File: src/rtl/sd_cmd_frame_assembler.sv
// SD command frame assembler: hunts for a start byte in the SPI receive stream,
// collects the 6-byte command frame, checks CRC7 and presents the decoded command.
module sd_cmd_frame_assembler #(
  parameter bit CRC_ENABLE  = 1'b1,
  parameter int FRAME_BYTES = 6
) (
  input  logic        CLK,
  input  logic        reset,
  input  logic        CS,
  input  logic [7:0]  Buffer,
  input  logic        Changed,
  input  logic        Hold,
  output logic [5:0]  CmdIndex,
  output logic [31:0] CmdArg,
  output logic [6:0]  CmdCrc,
  output logic        CrcOk,
  output logic        CmdValid,
  output logic        FrameError,
  output logic        Busy
);

  typedef enum logic [0:0] {IDLE = 1'b0, COLLECT = 1'b1} state_t;

  // Counter value at which the stop/CRC byte is expected.
  localparam logic [2:0] LAST_CNT = 3'(FRAME_BYTES - 1);

  // CRC7 (x^7 + x^3 + 1), one byte MSB first, unrolled into eight bit steps.
  function automatic logic [6:0] crc7_byte(input logic [6:0] crc_in, input logic [7:0] data);
    logic [6:0] crc;
    logic       fb;
    crc = crc_in;
    for (int i = 7; i >= 0; i--) begin
      fb  = crc[6] ^ data[i];
      crc = {crc[5:0], 1'b0} ^ (fb ? 7'h09 : 7'h00);
    end
    return crc;
  endfunction

  state_t      state_r, state_s;
  logic [2:0]  cnt_r, cnt_s;
  logic [6:0]  crc_r, crc_s;
  logic [5:0]  idx_sh_r, idx_sh_s;
  logic [31:0] arg_sh_r, arg_sh_s;
  logic [5:0]  cmd_index_s;
  logic [31:0] cmd_arg_s;
  logic [6:0]  cmd_crc_s;
  logic        crc_ok_s;
  logic        cmd_valid_s;
  logic        frame_error_s;
  logic        accept_s;

  // State, shadow and output registers.
  always_ff @(posedge CLK) begin
    if (reset) begin
      state_r    <= IDLE;
      cnt_r      <= 3'd0;
      crc_r      <= 7'd0;
      idx_sh_r   <= 6'd0;
      arg_sh_r   <= 32'd0;
      CmdIndex   <= 6'd0;
      CmdArg     <= 32'd0;
      CmdCrc     <= 7'd0;
      CrcOk      <= 1'b0;
      CmdValid   <= 1'b0;
      FrameError <= 1'b0;
      Busy       <= 1'b0;
    end else begin
      state_r    <= state_s;
      cnt_r      <= cnt_s;
      crc_r      <= crc_s;
      idx_sh_r   <= idx_sh_s;
      arg_sh_r   <= arg_sh_s;
      CmdIndex   <= cmd_index_s;
      CmdArg     <= cmd_arg_s;
      CmdCrc     <= cmd_crc_s;
      CrcOk      <= crc_ok_s;
      CmdValid   <= cmd_valid_s;
      FrameError <= frame_error_s;
      Busy       <= (state_s == COLLECT);
    end
  end

  // Next-state and frame-assembly logic.
  always_comb begin
    accept_s      = Changed && !CS && !Hold;
    state_s       = state_r;
    cnt_s         = cnt_r;
    crc_s         = crc_r;
    idx_sh_s      = idx_sh_r;
    arg_sh_s      = arg_sh_r;
    cmd_index_s   = CmdIndex;
    cmd_arg_s     = CmdArg;
    cmd_crc_s     = CmdCrc;
    crc_ok_s      = CrcOk;
    cmd_valid_s   = 1'b0;
    frame_error_s = 1'b0;
    case (state_r)
      IDLE: begin
        if (accept_s && (Buffer[7:6] == 2'b01)) begin
          idx_sh_s = Buffer[5:0];
          crc_s    = crc7_byte(7'd0, Buffer);
          cnt_s    = 3'd1;
          state_s  = COLLECT;
        end else begin
          state_s = IDLE;
        end
      end
      COLLECT: begin
        if (CS) begin
          // Chip select released mid-frame: drop the frame silently.
          state_s = IDLE;
          cnt_s   = 3'd0;
        end else if (accept_s) begin
          if (cnt_r == LAST_CNT) begin
            state_s = IDLE;
            cnt_s   = 3'd0;
            if (Buffer[0]) begin
              cmd_valid_s = 1'b1;
              cmd_index_s = idx_sh_r;
              cmd_arg_s   = arg_sh_r;
              cmd_crc_s   = Buffer[7:1];
              crc_ok_s    = CRC_ENABLE ? (crc_r == Buffer[7:1]) : 1'b1;
            end else begin
              frame_error_s = 1'b1;
            end
          end else begin
            arg_sh_s = {arg_sh_r[23:0], Buffer};
            crc_s    = crc7_byte(crc_r, Buffer);
            cnt_s    = cnt_r + 3'd1;
          end
        end else begin
          state_s = COLLECT;
        end
      end
      default: begin
        state_s = IDLE;
        cnt_s   = 3'd0;
      end
    endcase
  end

endmodule
File: config.mk
export PLATFORM = asap7
export DESIGN_NAME = sd_cmd_frame_assembler
export DESIGN_NICKNAME = d
export VERILOG_FILES = /design/src/rtl/sd_cmd_frame_assembler.sv
export SDC_FILE = /design/constraint.sdc
export NUM_CORES = 1
export LEC_CHECK = 0
export ABC_AREA = 0
export BUFFER_PORTS_ARGS = -buffer_cell BUFx2_ASAP7_75t_R
export CAP_MARGIN = 5
export CELL_PAD_IN_SITES_DETAIL_PLACEMENT = 1
export CELL_PAD_IN_SITES_GLOBAL_PLACEMENT = 2
export CORE_ASPECT_RATIO = 1.4
export CORE_MARGIN = 2
export CORE_UTILIZATION = 38
export CORNER = TC
export CTS_CLUSTER_SIZE = 10
export DETAILED_ROUTE_END_ITERATION = 8
export GPL_ROUTABILITY_DRIVEN = 0
export GPL_TIMING_DRIVEN = 0
export PLACE_DENSITY_LB_ADDON = 0.05
export SLEW_MARGIN = 40
export SYNTH_ARGS = -nofsm -noshare
export SYNTH_HDL_FRONTEND = slang
export SYNTH_SLANG_ARGS = --single-unit
File: constraint.sdc
# times in ps, capacitances in fF
create_clock -name CLK -period 319 [get_ports CLK]
set_clock_uncertainty 15 [all_clocks]
set_input_delay 63.8 -clock CLK [delete_from_list [all_inputs] [get_ports CLK]]
set_output_delay 63.8 -clock CLK [all_outputs]
set_load 5 [all_outputs]
==> out/results.ini, run 1 <==
[clock_network]
cts_setup_buffers=0
cts_tree=done
h-tree-depth=3
root_buffer=BUFx4
cts_made_buffers=9
clk_latency_ps=66
cts_resized=0
postCtsHoldBufs=0
cts.sinks=97
clockBufferDepth=2
clk_pin_slew_ps=30

[timing]
tightest_slew_ps=66.3
rsz0062_at_grt=false
finalCritPeriodShare=0.958
hold_violations=0
setup_violations=0
slew_violations=0
min_period_ps=306
hold_slack_ps=13.4
max-slew-margin-rel=0.793
fmax_mhz=3270

[setup_path]
crit_path_max_fanout=10
endpoint=CmdArg[4]$_SDFFE_PP0P_
critical-path-max-stage-delay_ps=71
r2r-end=CmdArg[4]$_SDFFE_PP0P_
crit_path_start_kind=register
cp-startpoint=cnt_r[1]$_SDFFE_PP0P_
cp.arrival_ps=344
cp.required_ps=358
cp_slowest_cell=DFFHQNx1
crit_top_cell=BUFx6f
crit_chain=INVx2, OR3x1, BUFx6f, OR4x1, BUFx6f, BUFx12f, NAND2x1, OA211x2
worst-setup-path-type=reg2reg
rrSetupSlack_ps=13
r2r-start=cnt_r[1]$_SDFFE_PP0P_
end_kind=register
reg2reg_depth=8

[yosys]
ys_ff_latch=97
ys_seq_area_frac=0.444
ys_types=31
syn_inst=480
synthesis.nets=493
async_reset_ff_frac=0
synthFlopType=DFFHQNx1
avgSynthCellArea_um2=0.133
yosys_warnings=1
syn_area_um2=63.8

[floorplan]
die_w_um=14.9
dieArea_um2=289
row_count=56
io_pins=62
core_region_area_um2=164
initial_utilization=0.389
die-height_um=19.3

[drt]
num_vias=4233
m3_length_um=724
dr.pass1.iters=4
ant_nets=0
wl_m2_um=594
wl_per_cell_um=2.16
drtIter0Drc=113
post-route-drc-count=0
drt-total-wl_mm=1.44
dr_wl_m4_um=69
routed_via_density=6.34

[placement]
dp_hpwl_mm=1.11
post_dp_cell_area_um2=71.5
port_buffers=61

[cells_and_area]
fill_cells=1075
drive_gt1_frac=0.430
postLayoutCellArea_um2=73.5
nets=565
diodes=0
area_growth_pct=15.3
finalCoreUtilization=0.448

[global_routing]
grt_pass1_vias=4116
grt_overflow=0
grt_pass1_wl_mm=2.24
grt_util_all_layers=0.0607
grt_max_degree=17

[run_status]
outcome=finished clean

[min_path]
holdCritPathClass=in2reg
hold_start=Buffer[0]

[pwr]
p_leak_nw=77.1
power.density_mw_per_mm2=8520
peakVddDrop_mv=4.02

[run]
drv_cap=0

where the power goes:
part / leakage [nW] / internal, mW / total (mW) / switching, mW
Sequential: 21.2 / 0.359 / 0.361 / 0.00160
Clock: 2.36 / 0.0933 / 0.222 / 0.129
Combinational: 53.5 / 0.0217 / 0.0429 / 0.0211
Total: 77.1 / 0.474 / 0.626 / 0.152
sequential cells by signal (all words and copies together), names as in the netlist:
| register | flops |
|---|---|
| CmdArg | 32 |
| arg_sh_r | 32 |
| CmdCrc | 7 |
| crc_r | 7 |
| CmdIndex | 6 |
| idx_sh_r | 6 |
| cnt_r | 3 |
| CmdValid | 1 |
| CrcOk | 1 |
| FrameError | 1 |
| state_r | 1 |
cell usage in the layout (no fill, tap or decap):
master and count:
AND2x2 9, OA21x2 1, OR5x1 1, AND4x1 4
OR4x1 2, AOI22x1 1, OAI22x1 1, OR2x2 1
XNOR2x2 16, BUFx3 4, DFFHQNx1 97, BUFx24 1
NAND2x1 50, NOR2x1 3, BUFx12f 3, OA211x2 85
AO22x1 1, AOI21x1 5, INVx5 1, OR3x1 3
XOR2x2 13, AOI211x1 2, INVx6 1, INVx3 1
AND5x2 1, BUFx2 83, BUFx4f 1, OAI21x1 2
AO21x1 45, BUFx6f 6, CKINVDCx5p33 1, AND3x1 2
INVx4 1, INVx1 95, BUFx4 9, AO32x1 3
INVx2 1
final cells by class:
cell class              instances  area, um^2  area share
plain buffers                  35        3.66      0.0498
clock buffers                  11        1.43      0.0194
clock inverters                 4       0.612     0.00833
inverters                      97        4.30      0.0585
multi-input cells             251        27.5       0.374
flip-flops and latches         97        28.3       0.385
well taps                     112        3.27      0.0444
repair buffers                 61        4.45      0.0605
metrics by stage:
step                total power [mW]  setup slack, ps  setup TNS, ps  cells
floorplan                      0.410             31.3              0    480
global placement               0.420             1.61              0    653
detailed placement             0.420           -0.375         -0.399    653
CTS                            0.631             14.0              0    668
global route                   0.643             3.58              0    668
finish                         0.626             13.5              0    668
logic make-up (layout without fill, tap and decap cells):
family,count (synthesis),after routing,synth area share
flip-flops,97,97,0.444
AO/OA/AOI/OAI,146,146,0.249
AND/OR/NAND/NOR,76,76,0.109
XOR/XNOR,29,29,0.0729
buffers and inverters,132,208,0.125
Yosys cell counts, types with 2 or more instances:
master | instances | share of area
AND3x1 | 2 | 0.0027
INVx1 | 95 | 0.065
OAI21x1 | 2 | 0.0037
AO21x1 | 45 | 0.062
XNOR2x2 | 16 | 0.040
AND4x1 | 4 | 0.0064
AOI21x1 | 5 | 0.0091
NAND2x1 | 50 | 0.069
OR3x1 | 3 | 0.0041
BUFx3 | 4 | 0.0055
BUFx2 | 21 | 0.024
OA211x2 | 85 | 0.16
BUFx12f | 3 | 0.012
DFFHQNx1 | 97 | 0.44
AO32x1 | 3 | 0.0055
OR4x1 | 2 | 0.0032
BUFx6f | 6 | 0.014
AND2x2 | 9 | 0.012
NOR2x1 | 3 | 0.0041
XOR2x2 | 13 | 0.033
AOI211x1 | 2 | 0.0055
layer usage:
metal	vias up	GRT usage	part of all wire
M1	1719	-	-
M2	2319	0.128	0.41
M3	149	0.130	0.50
M4	46	0.0169	0.048
M5	0	0.0187	0.037
M6	0	0	0
M7	-	0	0
worst min-delay path by stage:
stage | end | slack (ps) | depth (start not counted)
after floorplan | crc_r[6]$_SDFFE_PP0P_ | 50 | 1
after global placement | crc_r[6]$_SDFFE_PP0P_ | 53 | 1
after detailed placement | crc_r[6]$_SDFFE_PP0P_ | 53 | 1
after CTS | CmdValid$_SDFF_PP0_ | 12 | 2
after global routing | CmdValid$_SDFF_PP0_ | 11 | 2
final | CmdValid$_SDFF_PP0_ | 13 | 2
worst max-delay path, delay by kind of cell, from the launching register on:
kind	cells	cell delay, ps
compound gates	1	28
buf+inv	4	88
flops	1	71
simple gates	3	83
(Power assumes the default switching activity.)
==> inputs of run 2 (changes only) <==
--- a/config.mk
+++ b/config.mk
@@ -19,6 +19,7 @@
 export GPL_ROUTABILITY_DRIVEN = 0
 export GPL_TIMING_DRIVEN = 0
 export PLACE_DENSITY_LB_ADDON = 0.05
+export RECOVER_POWER = 100
 export SLEW_MARGIN = 40
 export SYNTH_ARGS = -nofsm -noshare
 export SYNTH_HDL_FRONTEND = slang
==> run 2 against run 1 <==
  * Global-route usage did not move
  * Utilization fell by 0.053 points
  * Power barely moved
  * Wire length did not move
  * Final cell count did not move
  * Setup slack got worse by 0.80 ps
  * Clock power barely moved
  * First-iteration DRC count did not move
  * Sequential power barely moved
  * Combinational power barely moved
  * Sequential share of layout area barely moved
  * Largest cell class unchanged
==> out/results.ini, run 2 (synthesis results as in run 1) <==
[run_status]
outcome=finished clean  ; unchanged

[setup_path]
r2r-start=state_r$_SDFF_PP0_  ; was cnt_r[1]$_SDFFE_PP0P_
r2r-end=CmdArg[30]$_SDFFE_PP0P_  ; was CmdArg[4]$_SDFFE_PP0P_
cp.required_ps=357  ; was 358 ps
cp_slowest_cell=DFFHQNx1  ; unchanged
end_kind=register  ; unchanged
crit_path_max_fanout=10  ; unchanged
crit_chain=INVx4, AND4x1, BUFx2, AND3x1, BUFx6f, BUFx3, OA211x2  ; was INVx2, OR3x1, BUFx6f, OR4x1, BUFx6f, BUFx12f, NAND2x1, OA211x2
worst-path-buf-inv=4  ; unchanged
endpoint=CmdArg[30]$_SDFFE_PP0P_  ; was CmdArg[4]$_SDFFE_PP0P_
cp.depth=7  ; was 8
cp.arrival_ps=345  ; was 344 ps
cp-startpoint=state_r$_SDFF_PP0_  ; was cnt_r[1]$_SDFFE_PP0P_
crit_family=buffers and inverters  ; unchanged
rrSetupSlack_ps=13  ; about the same
crit_path_start_kind=register  ; unchanged
critical-path-max-stage-delay_ps=69  ; was 71 ps
reg2reg_depth=7  ; was 8
worst-setup-path-type=reg2reg  ; unchanged

[timing]
finalCritPeriodShare=0.960  ; was 0.958
max-slew-margin-rel=0.793  ; about the same
hold_violations=0  ; unchanged
fmax_mhz=3260  ; was 3270 MHz
setup_tns_ps=0  ; unchanged
rsz0062_at_grt=false  ; unchanged
slew_violations=0  ; unchanged
tightest_slew_ps=66.3  ; about the same
setup_violations=0  ; unchanged
setup_ws_ps=12.7  ; was 13.5 ps
min_period_ps=306  ; about the same

[placement]
pre_cts_slack_ps=-0.375  ; unchanged
port_buffers=61  ; unchanged
dp_hpwl_mm=1.11  ; unchanged

[clock_network]
cts.sinks=97  ; unchanged
cts_made_buffers=9  ; unchanged
h-tree-depth=3  ; unchanged
clockBufferDepth=2  ; unchanged
clk_latency_ps=66  ; about the same
clk_pin_slew_ps=30  ; about the same
cts_tree=done  ; unchanged
cts_resized=0  ; unchanged
postCtsHoldBufs=0  ; unchanged
cts_setup_buffers=0  ; unchanged
root_buffer=BUFx4  ; unchanged

[cells_and_area]
diodes=0  ; unchanged
multiInputGateArea_um2=27.5  ; unchanged
nets=565  ; unchanged
area_growth_pct=15.2  ; was 15.3%
drive_gt1_frac=0.430  ; unchanged
layout_commonest_cell=DFFHQNx1  ; unchanged
regArea_um2=28.3  ; unchanged
final_cell_mix=97 x DFFHQNx1, 95 x INVx1, 85 x BUFx2, 85 x OA211x2, 50 x NAND2x1  ; was 97 x DFFHQNx1, 95 x INVx1, 85 x OA211x2, 83 x BUFx2, 50 x NAND2x1
fill_cells=1077  ; was 1,075
top_regs=CmdArg (32), arg_sh_r (32)  ; unchanged
finalCoreUtilization=0.447  ; was 0.448

[drt]
num_vias=4231  ; was 4,233
ant_nets=0  ; unchanged
wl_per_cell_um=2.16  ; unchanged
dr.pass1.iters=4  ; unchanged
post-route-drc-count=0  ; unchanged
m3_length_um=724  ; unchanged
drtIter0Drc=113  ; unchanged
dr_wl_m4_um=69  ; unchanged
wl_m2_um=594  ; unchanged
drt-total-wl_mm=1.44  ; unchanged
routed_via_density=6.33  ; was 6.34

[global_routing]
grt_util_all_layers=0.0607  ; unchanged
grt_max_degree=17  ; unchanged
grt_pass1_vias=4116  ; unchanged
grt_pass1_wl_mm=2.24  ; unchanged
grt_overflow=0  ; unchanged

[min_path]
hold_start=Buffer[0]  ; unchanged
holdCritPathClass=in2reg  ; unchanged

[floorplan]
die-height_um=19.3  ; unchanged
dieArea_um2=289  ; unchanged
row_count=56  ; unchanged
core_region_area_um2=164  ; unchanged
io_pins=62  ; unchanged
initial_utilization=0.389  ; unchanged
die_w_um=14.9  ; unchanged

[run]
drv_cap=0  ; unchanged

[pwr]
peakVddDrop_mv=4.02  ; about the same
power_mw=0.626  ; about the same
power.density_mw_per_mm2=8520  ; about the same
p_leak_nw=76.8  ; was 77.1 nW

==> run 2: cell types whose count changed in the layout (fill, tap and decap cells not counted) <==
cell,previous run,this run
BUFx3,4,3
BUFx6f,6,5
BUFx2,83,85
==> run 2: worst min-delay path by stage <==
stage                             to  cells after the start
2_1_floorplan  crc_r[6]$_SDFFE_PP0P_                      1
3_3_place_gp   crc_r[6]$_SDFFE_PP0P_                      1
3_5_place_dp   crc_r[6]$_SDFFE_PP0P_                      1
4_1_cts          CmdValid$_SDFF_PP0_                      2
5_1_grt          CmdValid$_SDFF_PP0_                      2
6_report         CmdValid$_SDFF_PP0_                      2
==> run 2: per-stage QoR <==
stage / hold slack (ps) / instances / area (um^2)
2_1_floorplan: 49.9 / 480 / 63.8
3_3_place_gp: 53.0 / 653 / 71.5
3_5_place_dp: 53.3 / 653 / 71.5
4_1_cts: 12.0 / 668 / 73.5
5_1_grt: 11.0 / 668 / 73.4
6_report: 13.8 / 668 / 73.4
==> run 2: power by group <==
group	switching (mW)	internal, mW
sequential	0.00160	0.359
combinational	0.0210	0.0215
clock	0.129	0.0933
==> run 2: per-layer routing <==
metal,part of all wire,up-vias,global-route usage
M1,-,1719,-
M2,0.41,2317,0.128
M3,0.50,149,0.130
M4,0.048,46,0.0169
M5,0.037,0,0.0187
M6,0,0,0
M7,0,-,0
==> run 2: cell type report <==
class                           count  share of cell area
Sequential cell                    97               0.385
Multi-Input combinational cell    251               0.375
Timing Repair Buffer               61              0.0606
Inverter                           97              0.0586
Buffer                             35              0.0486
Tap cell                          112              0.0445
Clock buffer                       11              0.0195
Clock inverter                      4             0.00834
==> inputs of run 3 (changes only) <==
--- a/config.mk
+++ b/config.mk
@@ -18,7 +18,7 @@
 export DETAILED_ROUTE_END_ITERATION = 8
 export GPL_ROUTABILITY_DRIVEN = 0
 export GPL_TIMING_DRIVEN = 0
-export PLACE_DENSITY_LB_ADDON = 0.05
+export PLACE_DENSITY = 0.78
 export RECOVER_POWER = 100
 export SLEW_MARGIN = 40
 export SYNTH_ARGS = -nofsm -noshare
==> constraint.sdc (replaced) <==
# times in ps, capacitances in fF
create_clock -name CLK -period 319 [get_ports CLK]
set_clock_uncertainty 15 [all_clocks]
set_input_delay 63.8 -clock CLK [delete_from_list [all_inputs] [get_ports CLK]]
set_output_delay 63.8 -clock CLK [all_outputs]
set_load 1 [all_outputs]
==> run 3 against run 2 <==
  * Combinational power is 1% lower
  * Setup slack is essentially flat
  * Power is 9.6% higher
  * Critical path type unchanged
  * Largest cell class unchanged
  * Largest power group unchanged
==> out/results.ini, run 3 (synthesis results as in run 1) <==
[run_status]
outcome=finished clean  ; unchanged

[clock_network]
cts_resized=0  ; unchanged
cts.sinks=97  ; unchanged
cts_made_buffers=9  ; unchanged
root_buffer=BUFx4  ; unchanged
cts_tree=done  ; unchanged
cts_setup_buffers=0  ; unchanged
h-tree-depth=3  ; unchanged
postCtsHoldBufs=0  ; unchanged
clk_pin_slew_ps=30  ; about the same
clockBufferDepth=2  ; unchanged
clk_latency_ps=66  ; about the same

[global_routing]
grt_util_all_layers=0.0576  ; was 0.0607
grt_pass1_wl_mm=2.17  ; was 2.24 mm
grtUsagem3=0.124  ; was 0.130
use_m2=0.117  ; was 0.128
grt_overflow=0  ; unchanged
grt_use_m4=0.0193  ; was 0.0169
grt_max_degree=17  ; unchanged
grt.busiest_layer=M3  ; unchanged
grt_pass1_vias=4155  ; was 4,116

[floorplan]
die_w_um=14.9  ; unchanged
row_count=56  ; unchanged
io_pins=62  ; unchanged
initial_utilization=0.389  ; unchanged
die-height_um=19.3  ; unchanged
core_region_area_um2=164  ; unchanged
dieArea_um2=289  ; unchanged

[setup_path]
crit_path_start_kind=register  ; unchanged
cp.arrival_ps=345  ; about the same
crit_chain=BUFx4f, AND4x1, BUFx2, AO22x1, BUFx3, AND2x2, AO32x1  ; was INVx4, AND4x1, BUFx2, AND3x1, BUFx6f, BUFx3, OA211x2
worst-setup-path-type=reg2reg  ; unchanged
cp.required_ps=357  ; about the same
end_kind=register  ; unchanged
critical-path-max-stage-delay_ps=71  ; was 69 ps
crit_path_max_fanout=10  ; unchanged
cp_slowest_cell=DFFHQNx1  ; unchanged
rrSetupSlack_ps=13  ; about the same
reg2reg_depth=7  ; unchanged

[timing]
hold_violations=0  ; unchanged
rsz0062_at_grt=false  ; unchanged
hold_slack_ps=10.8  ; was 13.8 ps
fmax_mhz=3260  ; about the same
min_period_ps=306  ; about the same
slew_violations=0  ; unchanged
tightest_slew_ps=63.1  ; was 66.3 ps
max-slew-margin-rel=0.803  ; was 0.793
finalCritPeriodShare=0.960  ; about the same
setup_violations=0  ; unchanged
setup_tns_ps=0  ; unchanged

[pwr]
p_leak_nw=78.0  ; was 76.8 nW
peakVddDrop_mv=4.40  ; was 4.02 mV
power_mw=0.686  ; was 0.626 mW
power.density_mw_per_mm2=9270  ; was 8520 mW/mm^2

[cells_and_area]
diodes=0  ; unchanged
layout_commonest_cell=DFFHQNx1  ; unchanged
area_growth_pct=16.1  ; was 15.2%
final_cell_mix=97 x DFFHQNx1, 95 x INVx1, 86 x BUFx2, 85 x OA211x2, 50 x NAND2x1  ; was 97 x DFFHQNx1, 95 x INVx1, 85 x BUFx2, 85 x OA211x2, 50 x NAND2x1
stdcell_count=669  ; was 668
drive_gt1_frac=0.429  ; was 0.430
nets=565  ; unchanged
top_regs=CmdArg (32), arg_sh_r (32)  ; unchanged

[placement]
dpl.cell_count=653  ; unchanged
dp_hpwl_mm=1.07  ; was 1.11 mm
port_buffers=61  ; unchanged

[drt]
drtIter0Drc=117  ; was 113
drt-total-wl_mm=1.37  ; was 1.44 mm
post-route-drc-count=0  ; unchanged
dr.pass1.iters=4  ; unchanged
ant_nets=0  ; unchanged
routed_via_density=6.30  ; was 6.33
wl_per_cell_um=2.04  ; was 2.16 um
num_vias=4213  ; was 4,231

[min_path]
holdCritPathClass=in2reg  ; unchanged
holdPathStages=2  ; unchanged

[run]
drv_cap=0  ; unchanged

-- run 3: cell count changes in the layout (fill, tap and decap cells not counted), sizes merged --
| cell | before | now |
|---|---|---|
| INV | 100 | 98 |
| BUF | 107 | 110 |
-- run 3: critical path: cells and delay by family, from the launching register on --
| kind | cells | cell delay, ps |
|---|---|---|
| AND/OR/NAND/NOR | 2 | 56 |
| AO/OA/AOI/OAI | 2 | 56 |
| flip-flops | 1 | 71 |
| buffers and inverters | 3 | 92 |
-- run 3: final timing paths --
check,start,endpoint
setup / recovery,state_r$_SDFF_PP0_,crc_r[2]$_SDFFE_PP0P_
hold / removal,Buffer[0],CmdValid$_SDFF_PP0_
setup reg to reg,state_r$_SDFF_PP0_,crc_r[2]$_SDFFE_PP0P_
hold reg to reg,crc_r[6]$_SDFFE_PP0P_,crc_r[6]$_SDFFE_PP0P_
-- run 3: cell type report --
cell class                 count  area, um^2
buffer                        35        3.57
timing repair buffer          61        4.45
fill                        1069        90.1
tap                          112        3.27
clock buffer                  14        2.38
sequential                    97        28.3
clock inverter                 2       0.423
multi-input combinational    251        27.3
inverter                      97        4.30
-- run 3: power breakdown --
group	switching [mW]	internal (mW)	total, mW
Clock	0.128	0.155	0.283
Sequential	0.00162	0.359	0.361
Combinational	0.0205	0.0215	0.0421
Total	0.150	0.536	0.686
-- run 3: routing by layer --
layer / share of wire / up-vias / wire length, um
M1: - / 1720 / -
M7: 0 / - / 0
M4: 0.064 / 37 / 88
M3: 0.50 / 165 / 681
M6: 0 / 0 / 0
M2: 0.40 / 2291 / 547
M5: 0.037 / 0 / 50
-- run 3: stage by stage --
| stage | util | setup WS (ps) | instance area (um^2) |
|---|---|---|---|
| after floorplan | - | 33.4 | 63.8 |
| after global placement | 0.436 | 2.16 | 71.5 |
| after detailed placement | 0.436 | 1.89 | 71.5 |
| after CTS | 0.453 | 15.8 | 74.3 |
| after global routing | 0.451 | 5.88 | 74.0 |
| final | 0.451 | 12.7 | 74.0 |
